`src/rtl/if_fetch_ctrl.sv`:
```
// Fetch-stage controller: owns the fetch PC, looks up the I-cache each cycle and
// writes the selected instruction plus its prediction into the fetch buffer.
module if_fetch_ctrl #(
    parameter logic [63:0] RESET_PC  = 64'h0,
    parameter logic [31:0] HALT_INSN = 32'h0000_0555,
    parameter int          CNT_W     = 32
) (
    input  logic             clk,
    input  logic             rst,
    output logic [63:0]      icache_addr_o,
    output logic             icache_req_o,
    input  logic             icache_hit_i,
    input  logic [63:0]      icache_data_i,
    output logic [63:0]      bp_pc_o,
    input  logic             bp_taken_i,
    input  logic [63:0]      bp_target_i,
    input  logic             flush_en_i,
    input  logic [63:0]      flush_target_pc_i,
    input  logic             ifb_full_i,
    output logic             ifb_en_o,
    output logic [31:0]      if_insn_o,
    output logic [63:0]      if_PC_o,
    output logic [63:0]      if_target_PC_o,
    output logic             if_pred_bit_o,
    output logic             halted_o,
    output logic [CNT_W-1:0] fetch_cnt_o,
    output logic [CNT_W-1:0] miss_cnt_o
);

    // state   | meaning
    // FETCH   | issuing lookups, last lookup hit (or replaying after full buffer)
    // MISS    | last lookup missed, retrying the same PC
    // HALTED  | HALT_INSN enqueued, fetch stopped until flush or reset
    typedef enum logic [1:0] {
        S_FETCH  = 2'd0,
        S_MISS   = 2'd1,
        S_HALTED = 2'd2
    } state_t;

    state_t           state;
    logic [63:0]      pc;
    logic [CNT_W-1:0] fetch_cnt;
    logic [CNT_W-1:0] miss_cnt;

    logic             active;
    logic             enq;
    logic [31:0]      insn;
    logic [63:0]      pc_inc;
    logic [63:0]      next_pc;

    always_comb begin
        active  = (state == S_FETCH) || (state == S_MISS);
        insn    = pc[2] ? icache_data_i[63:32] : icache_data_i[31:0];
        pc_inc  = pc + 64'd4;
        next_pc = bp_taken_i ? bp_target_i : pc_inc;
        enq     = active && icache_hit_i && !ifb_full_i && !flush_en_i;
    end

    // Everything reads as idle while reset is held; only the lookup address
    // already points at the restart PC.
    always_comb begin
        icache_addr_o  = rst ? {RESET_PC[63:3], 3'b000} : {pc[63:3], 3'b000};
        bp_pc_o        = rst ? RESET_PC : pc;
        icache_req_o   = !rst && active;
        ifb_en_o       = !rst && enq;
        if_insn_o      = rst ? 32'd0 : insn;
        if_PC_o        = rst ? 64'd0 : pc;
        if_target_PC_o = rst ? 64'd0 : next_pc;
        if_pred_bit_o  = !rst && bp_taken_i;
        halted_o       = !rst && (state == S_HALTED);
        fetch_cnt_o    = rst ? '0 : fetch_cnt;
        miss_cnt_o     = rst ? '0 : miss_cnt;
    end

    always_ff @(posedge clk) begin
        if (rst) begin
            state     <= S_FETCH;
            pc        <= RESET_PC;
            fetch_cnt <= '0;
            miss_cnt  <= '0;
        end else begin
            if (enq && (fetch_cnt != '1))
                fetch_cnt <= fetch_cnt + CNT_W'(1);
            if ((state == S_MISS) && !flush_en_i && (miss_cnt != '1))
                miss_cnt <= miss_cnt + CNT_W'(1);

            if (flush_en_i) begin
                pc    <= flush_target_pc_i;
                state <= S_FETCH;
            end else begin
                case (state)
                    S_FETCH, S_MISS: begin
                        if (enq && (insn == HALT_INSN)) begin
                            pc    <= pc_inc;
                            state <= S_HALTED;
                        end else if (enq) begin
                            pc    <= next_pc;
                            state <= S_FETCH;
                        end else if (icache_hit_i) begin
                            // buffer full: replay the same lookup
                            state <= S_FETCH;
                        end else begin
                            state <= S_MISS;
                        end
                    end
                    S_HALTED: state <= S_HALTED;
                    default:  state <= S_FETCH;
                endcase
            end
        end
    end

endmodule
```
`config.mk`:
```
export PLATFORM = asap7
export DESIGN_NAME = if_fetch_ctrl
export DESIGN_NICKNAME = d
export VERILOG_FILES = /design/src/rtl/if_fetch_ctrl.sv
export SDC_FILE = /design/constraint.sdc
export NUM_CORES = 1
export LEC_CHECK = 0
export ABC_CLOCK_PERIOD_IN_PS = 461
export BUFFER_PORTS_ARGS = -buffer_cell BUFx4_ASAP7_75t_R
export CORE_MARGIN = 0.75
export CORE_UTILIZATION = 51
export CORNER = BC
export CTS_CLUSTER_DIAMETER = 40
export CTS_CLUSTER_SIZE = 8
export DETAILED_ROUTE_END_ITERATION = 6
export PLACE_DENSITY_LB_ADDON = 0.05
export SYNTH_ARGS = -nofsm -noshare
export SYNTH_HDL_FRONTEND = slang
export SYNTH_SLANG_ARGS = --single-unit
```
`constraint.sdc`:
```
# times in ps, capacitances in fF
create_clock -name clk -period 461 [get_ports clk]
set_input_delay 138.3 -clock clk [delete_from_list [all_inputs] [get_ports clk]]
set_output_delay 138.3 -clock clk [all_outputs]
set_load 0.5 [all_outputs]
```
==> flow_summary.json, run 1 <==
{
  "min_path_type": "register to register",
  "cts_made_buffers": 17,
  "synth_area_leaders": "DFFHQNx1 (22%), BUFx2 (11%), NOR2x1 (10%), AND2x2 (7.7%), OR4x1 (6.8%)",
  "tightest_slew_ps": 215,
  "min_period_ps": 462,
  "m4_usage": 0.0675,
  "gr-usage-m3": 0.319,
  "ioPinCount": 554,
  "portBuffers": 550,
  "syn2layout_area_growth_pct": 34.0,
  "async_flop_share": 0,
  "setup.worst_path.end_class": "primary output",
  "yosysSeqAreaShare": 0.219,
  "period_share": 1.00,
  "h-tree-depth": 4,
  "yosysMostFrequentCell": "BUFx2",
  "avgSynthCellArea_um2": 0.110,
  "worstPathRequired_ps": 323,
  "cts_max_path_buffers": 2,
  "worstPathArrival_ps": 324,
  "grt_pass1_wl_mm": 8.03,
  "ctsHoldBuffers": 0,
  "fin_ws_ps": -0.969,
  "crit_path_max_fanout": 6,
  "postRouteWirelength_mm": 5.55,
  "violations": "setup timing",
  "cts_tree": "built",
  "fp-row-count": 68,
  "core_area_um2": 338,
  "wire_per_inst_um": 2.58,
  "pre_cts_slack_ps": 24.6,
  "grtUsagem2": 0.347,
  "clk_pin_slew_worst_paths_ps": 13,
  "first_iter_violations": 368,
  "synthesis.area_um2": 173,
  "clock-sinks": 130,
  "vias_per_cell": 7.76,
  "setup_tns_ps": -0.969,
  "slew_headroom": 0.328,
  "p_leak_nw": 162,
  "synth_top_area_cell": "DFFHQNx1",
  "ir_drop_mv": 2.93,
  "ys_types": 35,
  "hold_violations": 0,
  "synth_seq_cells": 130,
  "place.gp.congestion": 0.609,
  "ant_nets": 0,
  "hpwl_mm": 4.19,
  "path_class": "register to primary output",
  "ys_top_cells_by_count": "BUFx2 (252), NOR2x1 (205), AND2x2 (152)",
  "drc_errors": 0,
  "cp-start-kind": "register",
  "dieArea_um2": 397,
  "drive_gt1_frac": 0.533,
  "die_h_um": 19.9,
  "status": "finished with violations",
  "fin_skew_ps": 5.49,
  "die_w_um": 19.9,
  "slew_viol_final": 0,
  "vias": 16700,
  "grt_start_max_net_pins": 91,
  "synth_top_cell_area_share": 0.219,
  "antenna_cells": 0,
  "fin_nets": 2200,
  "grt_pass1_vias": 15100,
  "setup-violations-final": 1,
  "clockRootBuffer": "BUFx4",
  "overflow": 0,
  "clk_latency_ps": 65,
  "first_pass_iters": 4,
  "p_per_area_nw_per_um2": 6120,
  "grt_usage": 0.161,
  "synthesis.instances": 1577,
  "rsz0062_at_grt": "yes",
  "synth_flop_cell": "DFFHQNx1",
  "fmax_mhz": 2160,
  "top_usage_layer": "M2",
  "initial_core_util": 0.512,
  "synth_warnings": 1,
  "cap_violations": 0
}
layer usage:
layer	vias up	routed length, µm
M1	6220	-
M2	8717	1910
M3	1443	2550
M4	311	797
M5	4	296
M6	0	0
M7	-	0
final cells by class:
cell class | count | area (µm²)
tap | 136 | 3.97
timing repair buffer | 661 | 66.9
fill | 1936 | 106
clock inverter | 12 | 2.61
multi-input combinational | 1121 | 113
inverter | 68 | 3.02
sequential | 130 | 38.1
tie | 3 | 0.131
clock buffer | 20 | 3.99
metrics by stage:
step | cells | area [µm²] | util | total power [mW] | hold WS [ps]
detailed placement | 2063 | 220 | 0.651 | 0.929 | 39.2
global placement | 2063 | 220 | 0.651 | 0.927 | 38.9
finish | 2151 | 232 | 0.687 | 1.42 | 39.7
global route | 2151 | 232 | 0.687 | 1.45 | 41.0
floorplan | 1579 | 173 | - | 0.757 | 37.3
CTS | 2129 | 230 | 0.680 | 1.41 | 40.0
path summary, 6_finish.rpt:
| path | start | slack (ps) | cells after the start | endpoint |
|---|---|---|---|---|
| worst max-delay path | pc[12] | -1 | 8 | if_target_PC_o[58] |
| worst min register to register | fetch_cnt[31] | 40 | 1 | fetch_cnt[31] |
| worst max register to register | pc[2] | 72 | 11 | pc[13] |
| worst min-delay path | fetch_cnt[31] | 40 | 1 | fetch_cnt[31] |
power breakdown:
part | switching [mW] | internal [mW]
Combinational | 0.188 | 0.276
Clock | 0.222 | 0.265
Sequential | 0.0213 | 0.449
Total | 0.431 | 0.990
cells in the final DEF, fill, tap and decap left out, drive strengths merged, types with 4 or more instances in the layout:
| cell type | instances |
|---|---|
| OAI21 | 36 |
| OR2 | 28 |
| OR4 | 115 |
| DFFHQN | 130 |
| AOI21 | 39 |
| OA21 | 76 |
| XOR2 | 22 |
| INV | 74 |
| AO32 | 21 |
| XNOR2 | 24 |
| OA211 | 53 |
| OR3 | 62 |
| CKINVDC | 6 |
| NOR2 | 205 |
| NAND2 | 56 |
| AOI211 | 11 |
| AO21 | 95 |
| BUF | 681 |
| AND2 | 152 |
| AO221 | 4 |
| OR5 | 36 |
| AND3 | 48 |
| NOR3 | 11 |
| OAI22 | 11 |
| NAND3 | 6 |
worst max-delay path, stage by stage, from the launching register on:
cell	delay [ps]
DFFHQNx1	38
OR5x1	44
OR4x1	36
OR3x2	37
OR4x1	30
XNOR2x2	24
NAND2x1	6
OA211x2	28
BUFx6f	13
state kept, by name (all words and copies together) (netlist names):
name / cells
pc: 64
miss_cnt: 32
state: 2
fetch_cnt: 32
timing repair:
| item | in CTS | in global routing |
|---|---|---|
| pin swaps | 24 | 22 |
| gates resized for setup | 23 | 14 |
| cloned | 1 | 0 |
| setup endpoints to repair | 31 | 18 |
| setup buffers | 33 | 22 |
cells by family (layout without fill, tap and decap cells):
group           count (synthesis)  after routing  synth area share
flops                         130            130             0.219
simple gates                  720            721             0.387
other cells                     1              3          0.000253
buf+inv                       326            761             0.127
xor+xnor                       46             46            0.0428
compound gates                354            354             0.224
Power figures use the tool's default switching activity.
==> inputs of run 2 (changes only) <==
ABC_CLOCK_PERIOD_IN_PS = 410   (was 461)
CORE_UTILIZATION = 46   (was 51)
clock period = 410 ps   (was 461 ps; I/O delays follow)
==> run 2 against run 1 <==
The run still ends with setup timing unresolved. Global-route usage decreased by 1.2 points. Die area increased by 10%. Clock power up 17%. Routed wire length up 1.5%. Flip-flop and latch count is the same. Largest power group unchanged.
==> flow_summary.json, run 2 (synthesis results as in run 1) <==
{
  "whs_path_depth": 1,
  "r2r_cells": 10,
  "setup.worst_path.end_class": "primary output",
  "wire_per_inst_um": 2.57,
  "setup_tns_ps": -1014,
  "p_leak_nw": 170,
  "clk_latency_ps": 67,
  "hold_violations": 0,
  "cts_tree": "built",
  "p_per_area_nw_per_um2": 6840,
  "path_class": "register to primary output",
  "final_cell_mix": "BUFx4 (501), NOR2x1 (196), AND2x2 (152)",
  "clk_pin_slew_worst_paths_ps": 13,
  "status": "finished with violations",
  "clockRootBuffer": "BUFx4",
  "worstPathArrival_ps": 325,
  "violations": "setup timing",
  "portBuffers": 550,
  "crit_path_max_fanout": 6,
  "fin_skew_ps": 5.79,
  "initial_core_util": 0.466,
  "slew_headroom": 0.189,
  "clock-sinks": 130,
  "core_area_um2": 372,
  "drc_errors": 0,
  "grt_usage": 0.149,
  "r2r_start": "pc[2]",
  "worstPathRequired_ps": 287,
  "top_register": "pc",
  "h-tree-depth": 4,
  "ioPinCount": 554,
  "period_share": 1.09,
  "slew_viol_final": 0,
  "die_w_um": 20.9,
  "crit_slowest_cell": "OR4x2",
  "hpwl_mm": 4.34,
  "pre_cts_slack_ps": 16.1,
  "vias": 16700,
  "min_period_ps": 448,
  "grt_pass1_wl_mm": 8.23,
  "syn2layout_area_growth_pct": 37.9,
  "postRouteWirelength_mm": 5.63,
  "reg2reg_to": "pc[26]",
  "fin_nets": 2230,
  "antenna_cells": 0,
  "grt_pass1_vias": 15200,
  "setup-violations-final": 48,
  "dieArea_um2": 437,
  "worst-r2r-setup-slack_ps": 27,
  "final_common_cell": "BUFx4",
  "first_iter_violations": 299,
  "overflow": 0,
  "cp-start-kind": "register",
  "critPathTopFamily": "simple AND/OR/NAND/NOR gates",
  "largest_reg_flops": 64,
  "fill_cells": 2113,
  "ir_drop_mv": 4.06,
  "cap_violations": 0,
  "cts_max_path_buffers": 2,
  "tightest_slew_ps": 260,
  "vias_per_cell": 7.64,
  "grt_start_max_net_pins": 91,
  "cts_made_buffers": 17,
  "die_h_um": 20.9,
  "cp_common_cell": "OR5x1",
  "place.gp.congestion": 0.614,
  "first_pass_iters": 4,
  "cp_cell_sequence": "OR5x1, OR5x1, OR4x2, NOR2x1, XOR2x2, NAND2x1, OA211x2, BUFx4",
  "top_regs": "pc: 64 flops, fetch_cnt: 32 flops, miss_cnt: 32 flops",
  "hold_end": "fetch_cnt[31]",
  "fp-row-count": 71,
  "ant_nets": 0,
  "cpPeakStageDelay_ps": 41,
  "min-delay-start": "fetch_cnt[31]",
  "fmax_mhz": 2230,
  "drive_gt1_frac": 0.541,
  "cp_num_buf_inv": 1,
  "min_path_type": "register to register",
  "fin_ws_ps": -37.9,
  "rsz0062_at_grt": "yes",
  "ctsHoldBuffers": 0
}
[run 2: cell count changes in the layout (fill, tap and decap cells not counted), sizes merged]
cell | before | now
OR3 | 62 | 61
INV | 74 | 77
BUF | 681 | 710
CKINVDC | 6 | 5
[run 2: worst max path at each step]
stage	startpoint	to	slack, ps	depth (start not counted)
2_1_floorplan	pc[3]	if_target_PC_o[58]	25	9
3_3_place_gp	pc[12]	if_target_PC_o[43]	17	8
3_5_place_dp	pc[11]	if_target_PC_o[43]	16	8
4_1_cts	pc[8]	if_target_PC_o[40]	-34	8
5_1_grt	pc[12]	if_target_PC_o[63]	-45	9
6_report	pc[8]	if_target_PC_o[40]	-38	8
[run 2: per-stage QoR]
step / power, mW / cells / util / hold slack [ps] / area (µm²)
after floorplan: 0.851 / 1579 / - / 37.3 / 173
after global placement: 1.06 / 2100 / 0.602 / 38.7 / 224
after detailed placement: 1.06 / 2100 / 0.602 / 39.1 / 224
after CTS: 1.63 / 2176 / 0.637 / 39.6 / 237
after global routing: 1.67 / 2187 / 0.643 / 40.9 / 239
final: 1.63 / 2187 / 0.643 / 39.4 / 239
[run 2: power by group]
group	internal [mW]	total, mW	switching (mW)
Clock	0.299	0.571	0.272
Combinational	0.320	0.539	0.219
Sequential	0.504	0.525	0.0209
[run 2: per-layer routing]
layer,vias up,track usage,routed length (µm)
M2,8786,0.332,1990
M5,2,0.0402,249
M7,-,0,0
M3,1361,0.294,2600
M4,295,0.0597,782
M6,2,0,0
M1,6273,-,-
[run 2: cell type report]
class / count / area [µm²] / area share
repair buffers: 692 / 72.2 / 0.302
tie cells: 3 / 0.131 / 0.000549
multi-input cells: 1120 / 115 / 0.481
inverters: 68 / 3.05 / 0.0128
clock inverters: 14 / 2.81 / 0.0118
clock buffers: 18 / 3.81 / 0.0159
flip-flops and latches: 130 / 37.9 / 0.159
well taps: 142 / 4.14 / 0.0173
[run 2: what timing repair did]
action | in CTS | in global routing
resized for setup | 82 | 36
setup buffers | 44 | 14
pin swaps | 80 | 45
endpoints found under the setup margin | 46 | 52
==> inputs of run 3 (changes only) <==
ABC_AREA = 1   (was default)
CORE_UTILIZATION = 49   (was 46)
==> run 3 against run 2 <==
The run still ends with setup timing unresolved. Power grew 18%. Utilization increased by 0.72 points. Combinational power increased by 17%.
==> flow_summary.json, run 3 <==
{
  "dp_cells": 2634,
  "vias": 19700,
  "fmax_mhz": 2420,
  "ant_nets": 0,
  "min_path_type": "register to register",
  "clock_power_share": 0.387,
  "synth_flop_cell": "DFFHQNx1",
  "first_pass_iters": 4,
  "avgSynthCellArea_um2": 0.104,
  "fin_nets": 2807,
  "postRouteWirelength_mm": 6.68,
  "crit_path_max_fanout": 7,
  "worstPathArrival_ps": 291,
  "critPathTopFamily": "simple AND/OR/NAND/NOR gates",
  "grtUsagem2": 0.320,
  "cp.depth": 10,
  "syn2layout_area_growth_pct": 30.6,
  "cp-start-kind": "register",
  "p_total_mw": 1.93,
  "cpPeakStageDelay_ps": 45,
  "rsz0062_at_grt": "yes",
  "vias_per_cell": 7.11,
  "m4_usage": 0.0490,
  "top_regs": "pc: 64 flops, fetch_cnt: 32 flops, miss_cnt: 32 flops",
  "clk_latency_ps": 62,
  "synth_area_leaders": "NOR2x1 (20%), DFFHQNx1 (17%), NAND2x1 (12%), OAI21x1 (10%), AOI21x1 (8.0%)",
  "antenna_cells": 0,
  "p_leak_nw": 192,
  "pwr-share-seq": 0.287,
  "drive_gt1_frac": 0.404,
  "instances_no_fill": 2778,
  "swShare": 0.313,
  "timing.hold.ws_ps": 42.6,
  "setup.worst_path.end_class": "primary output",
  "clock-sinks": 130,
  "status": "finished with violations",
  "ys_types": 38,
  "r2r_start": "pc[2]",
  "p_switching_mw": 0.604,
  "top_register": "pc",
  "synth_warnings": 1,
  "clockRootBuffer": "BUFx8",
  "clk_pin_slew_worst_paths_ps": 10,
  "overflow": 0,
  "synth_top_cell_area_share": 0.202,
  "final_common_cell": "BUFx4",
  "fp-row-count": 78,
  "yosysMostFrequentCell": "NOR2x1",
  "dieArea_um2": 521,
  "cts_max_path_buffers": 2,
  "place.gp.congestion": 0.609,
  "worstPathRequired_ps": 287,
  "fin_ws_ps": -3.78,
  "violations": "setup timing",
  "die_h_um": 22.8,
  "ys_top_cells_by_count": "NOR2x1 (516), NAND2x1 (299), BUFx2 (230)",
  "h-tree-depth": 4,
  "wire_per_inst_um": 2.40,
  "crit_slowest_cell": "DFFHQNx2",
  "pwr-share-comb": 0.326,
  "synthesis.instances": 2136,
  "slew_headroom": 0.278,
  "synth_top_area_cell": "NOR2x1",
  "cts_tree": "built",
  "synth_seq_cells": 130,
  "grt_start_max_net_pins": 68,
  "min_period_ps": 414,
  "core_area_um2": 448,
  "slew_viol_final": 0,
  "yosysSeqAreaShare": 0.170,
  "hpwl_mm": 5.27,
  "first_iter_violations": 336,
  "min-delay-start": "miss_cnt[28]",
  "die_w_um": 22.8,
  "initial_core_util": 0.498,
  "path_class": "register to primary output",
  "final_cell_mix": "BUFx4 (539), NOR2x1 (488), NAND2x1 (290)",
  "cap_violations": 0,
  "fill_cells": 2642,
  "whs_path_depth": 1,
  "r2r_cells": 14,
  "drc_errors": 0,
  "grt_usage": 0.151,
  "reg2reg_to": "pc[50]",
  "cp_cell_sequence": "NOR2x2, NAND2x2, NOR2x2, NAND2x1, NOR2x2, XOR2x2, NAND2x1, NAND2x1, NOR2x1, BUFx4",
  "setup-violations-final": 14,
  "ioPinCount": 554,
  "hold_end": "miss_cnt[28]",
  "tightest_slew_ps": 231,
  "internal-power_mw": 1.33,
  "fin_skew_ps": 5.41,
  "top_usage_layer": "M2",
  "grt_pass1_wl_mm": 10.1,
  "async_flop_share": 0,
  "portBuffers": 550,
  "synthesis.area_um2": 223,
  "largest_reg_flops": 64,
  "worst-r2r-setup-slack_ps": 29,
  "hold_violations": 0,
  "gr-usage-m3": 0.312,
  "cts_made_buffers": 17,
  "grt_pass1_vias": 18700,
  "ir_drop_mv": 4.68,
  "p_per_area_nw_per_um2": 6640,
  "period_share": 1.01,
  "cp_num_buf_inv": 1
}
## run 3: changes by cell type after synthesis, sizes merged, moves of 35 or more
cell   delta
OAI21   +161
OR3      -59
OR5      -35
NAND2   +251
OR4      -40
NOR2    +317
OA21     -41
INV     +100
AOI21   +113
AO21     -48
AND2     -68
## run 3: layout make-up
cell class / count / area [µm²] / share of cell area
sequential: 130 / 38.5 / 0.132
clock buffer: 22 / 6.65 / 0.0228
tie: 3 / 0.131 / 0.000451
timing repair buffer: 716 / 73.0 / 0.251
inverter: 168 / 7.51 / 0.0258
tap: 156 / 4.55 / 0.0156
multi-input combinational: 1573 / 159 / 0.547
clock inverter: 10 / 1.43 / 0.00491
## run 3: power by group through the flow
| stage | logic [mW] | clock network (mW) | registers (mW) |
|---|---|---|---|
| floorplan | 0.397 | 0 | 0.552 |
| global placement | 0.580 | 0 | 0.569 |
| detailed placement | 0.583 | 0 | 0.569 |
| CTS | 0.610 | 0.754 | 0.553 |
| global route | 0.654 | 0.770 | 0.556 |
| finish | 0.629 | 0.749 | 0.555 |
## run 3: cells by family (layout without fill, tap and decap cells)
family,count (synthesis),in the layout,share of synthesized area
flops,130,130,0.170
simple gates,1070,1070,0.440
xor+xnor,41,41,0.0295
buf+inv,432,916,0.126
compound gates,462,462,0.234
other cells,1,3,0.000196
## run 3: worst max path at each step
stage	start	to	slack [ps]
2_1_floorplan	rst	icache_addr_o[19]	41
3_3_place_gp	pc[3]	if_target_PC_o[32]	4
3_5_place_dp	pc[3]	if_target_PC_o[32]	0.8
4_1_cts	pc[18]	if_target_PC_o[32]	-4
5_1_grt	pc[3]	if_target_PC_o[28]	-12
6_report	pc[3]	if_target_PC_o[28]	-4
## run 3: per-layer routing
metal,vias to the layer above,routed length [µm],share of wire
M7,-,0,0
M6,2,0,0
M5,2,357,0.053
M4,378,666,0.10
M3,1299,3300,0.49
M2,10400,2350,0.35
M1,7640,-,-
## run 3: repair_timing
action	4_1_cts	5_1_grt
hold buffers	0	0
resized for setup	57	42
setup endpoints to repair	49	53
setup buffers	57	55
hold endpoints to repair	0	0
pin swaps	21	45
## run 3: per-stage QoR
| stage | util | instance area (µm²) | setup slack (ps) | TNS [ps] |
|---|---|---|---|---|
| final | 0.650 | 291 | -3.78 | -28.2 |
| after global routing | 0.650 | 291 | -12.2 | -185 |
| after CTS | 0.635 | 285 | -4.43 | -7.23 |
| after detailed placement | 0.601 | 270 | 0.777 | 0 |
| after global placement | 0.601 | 270 | 4.01 | 0 |
| after floorplan | - | 223 | 41.3 | 0 |
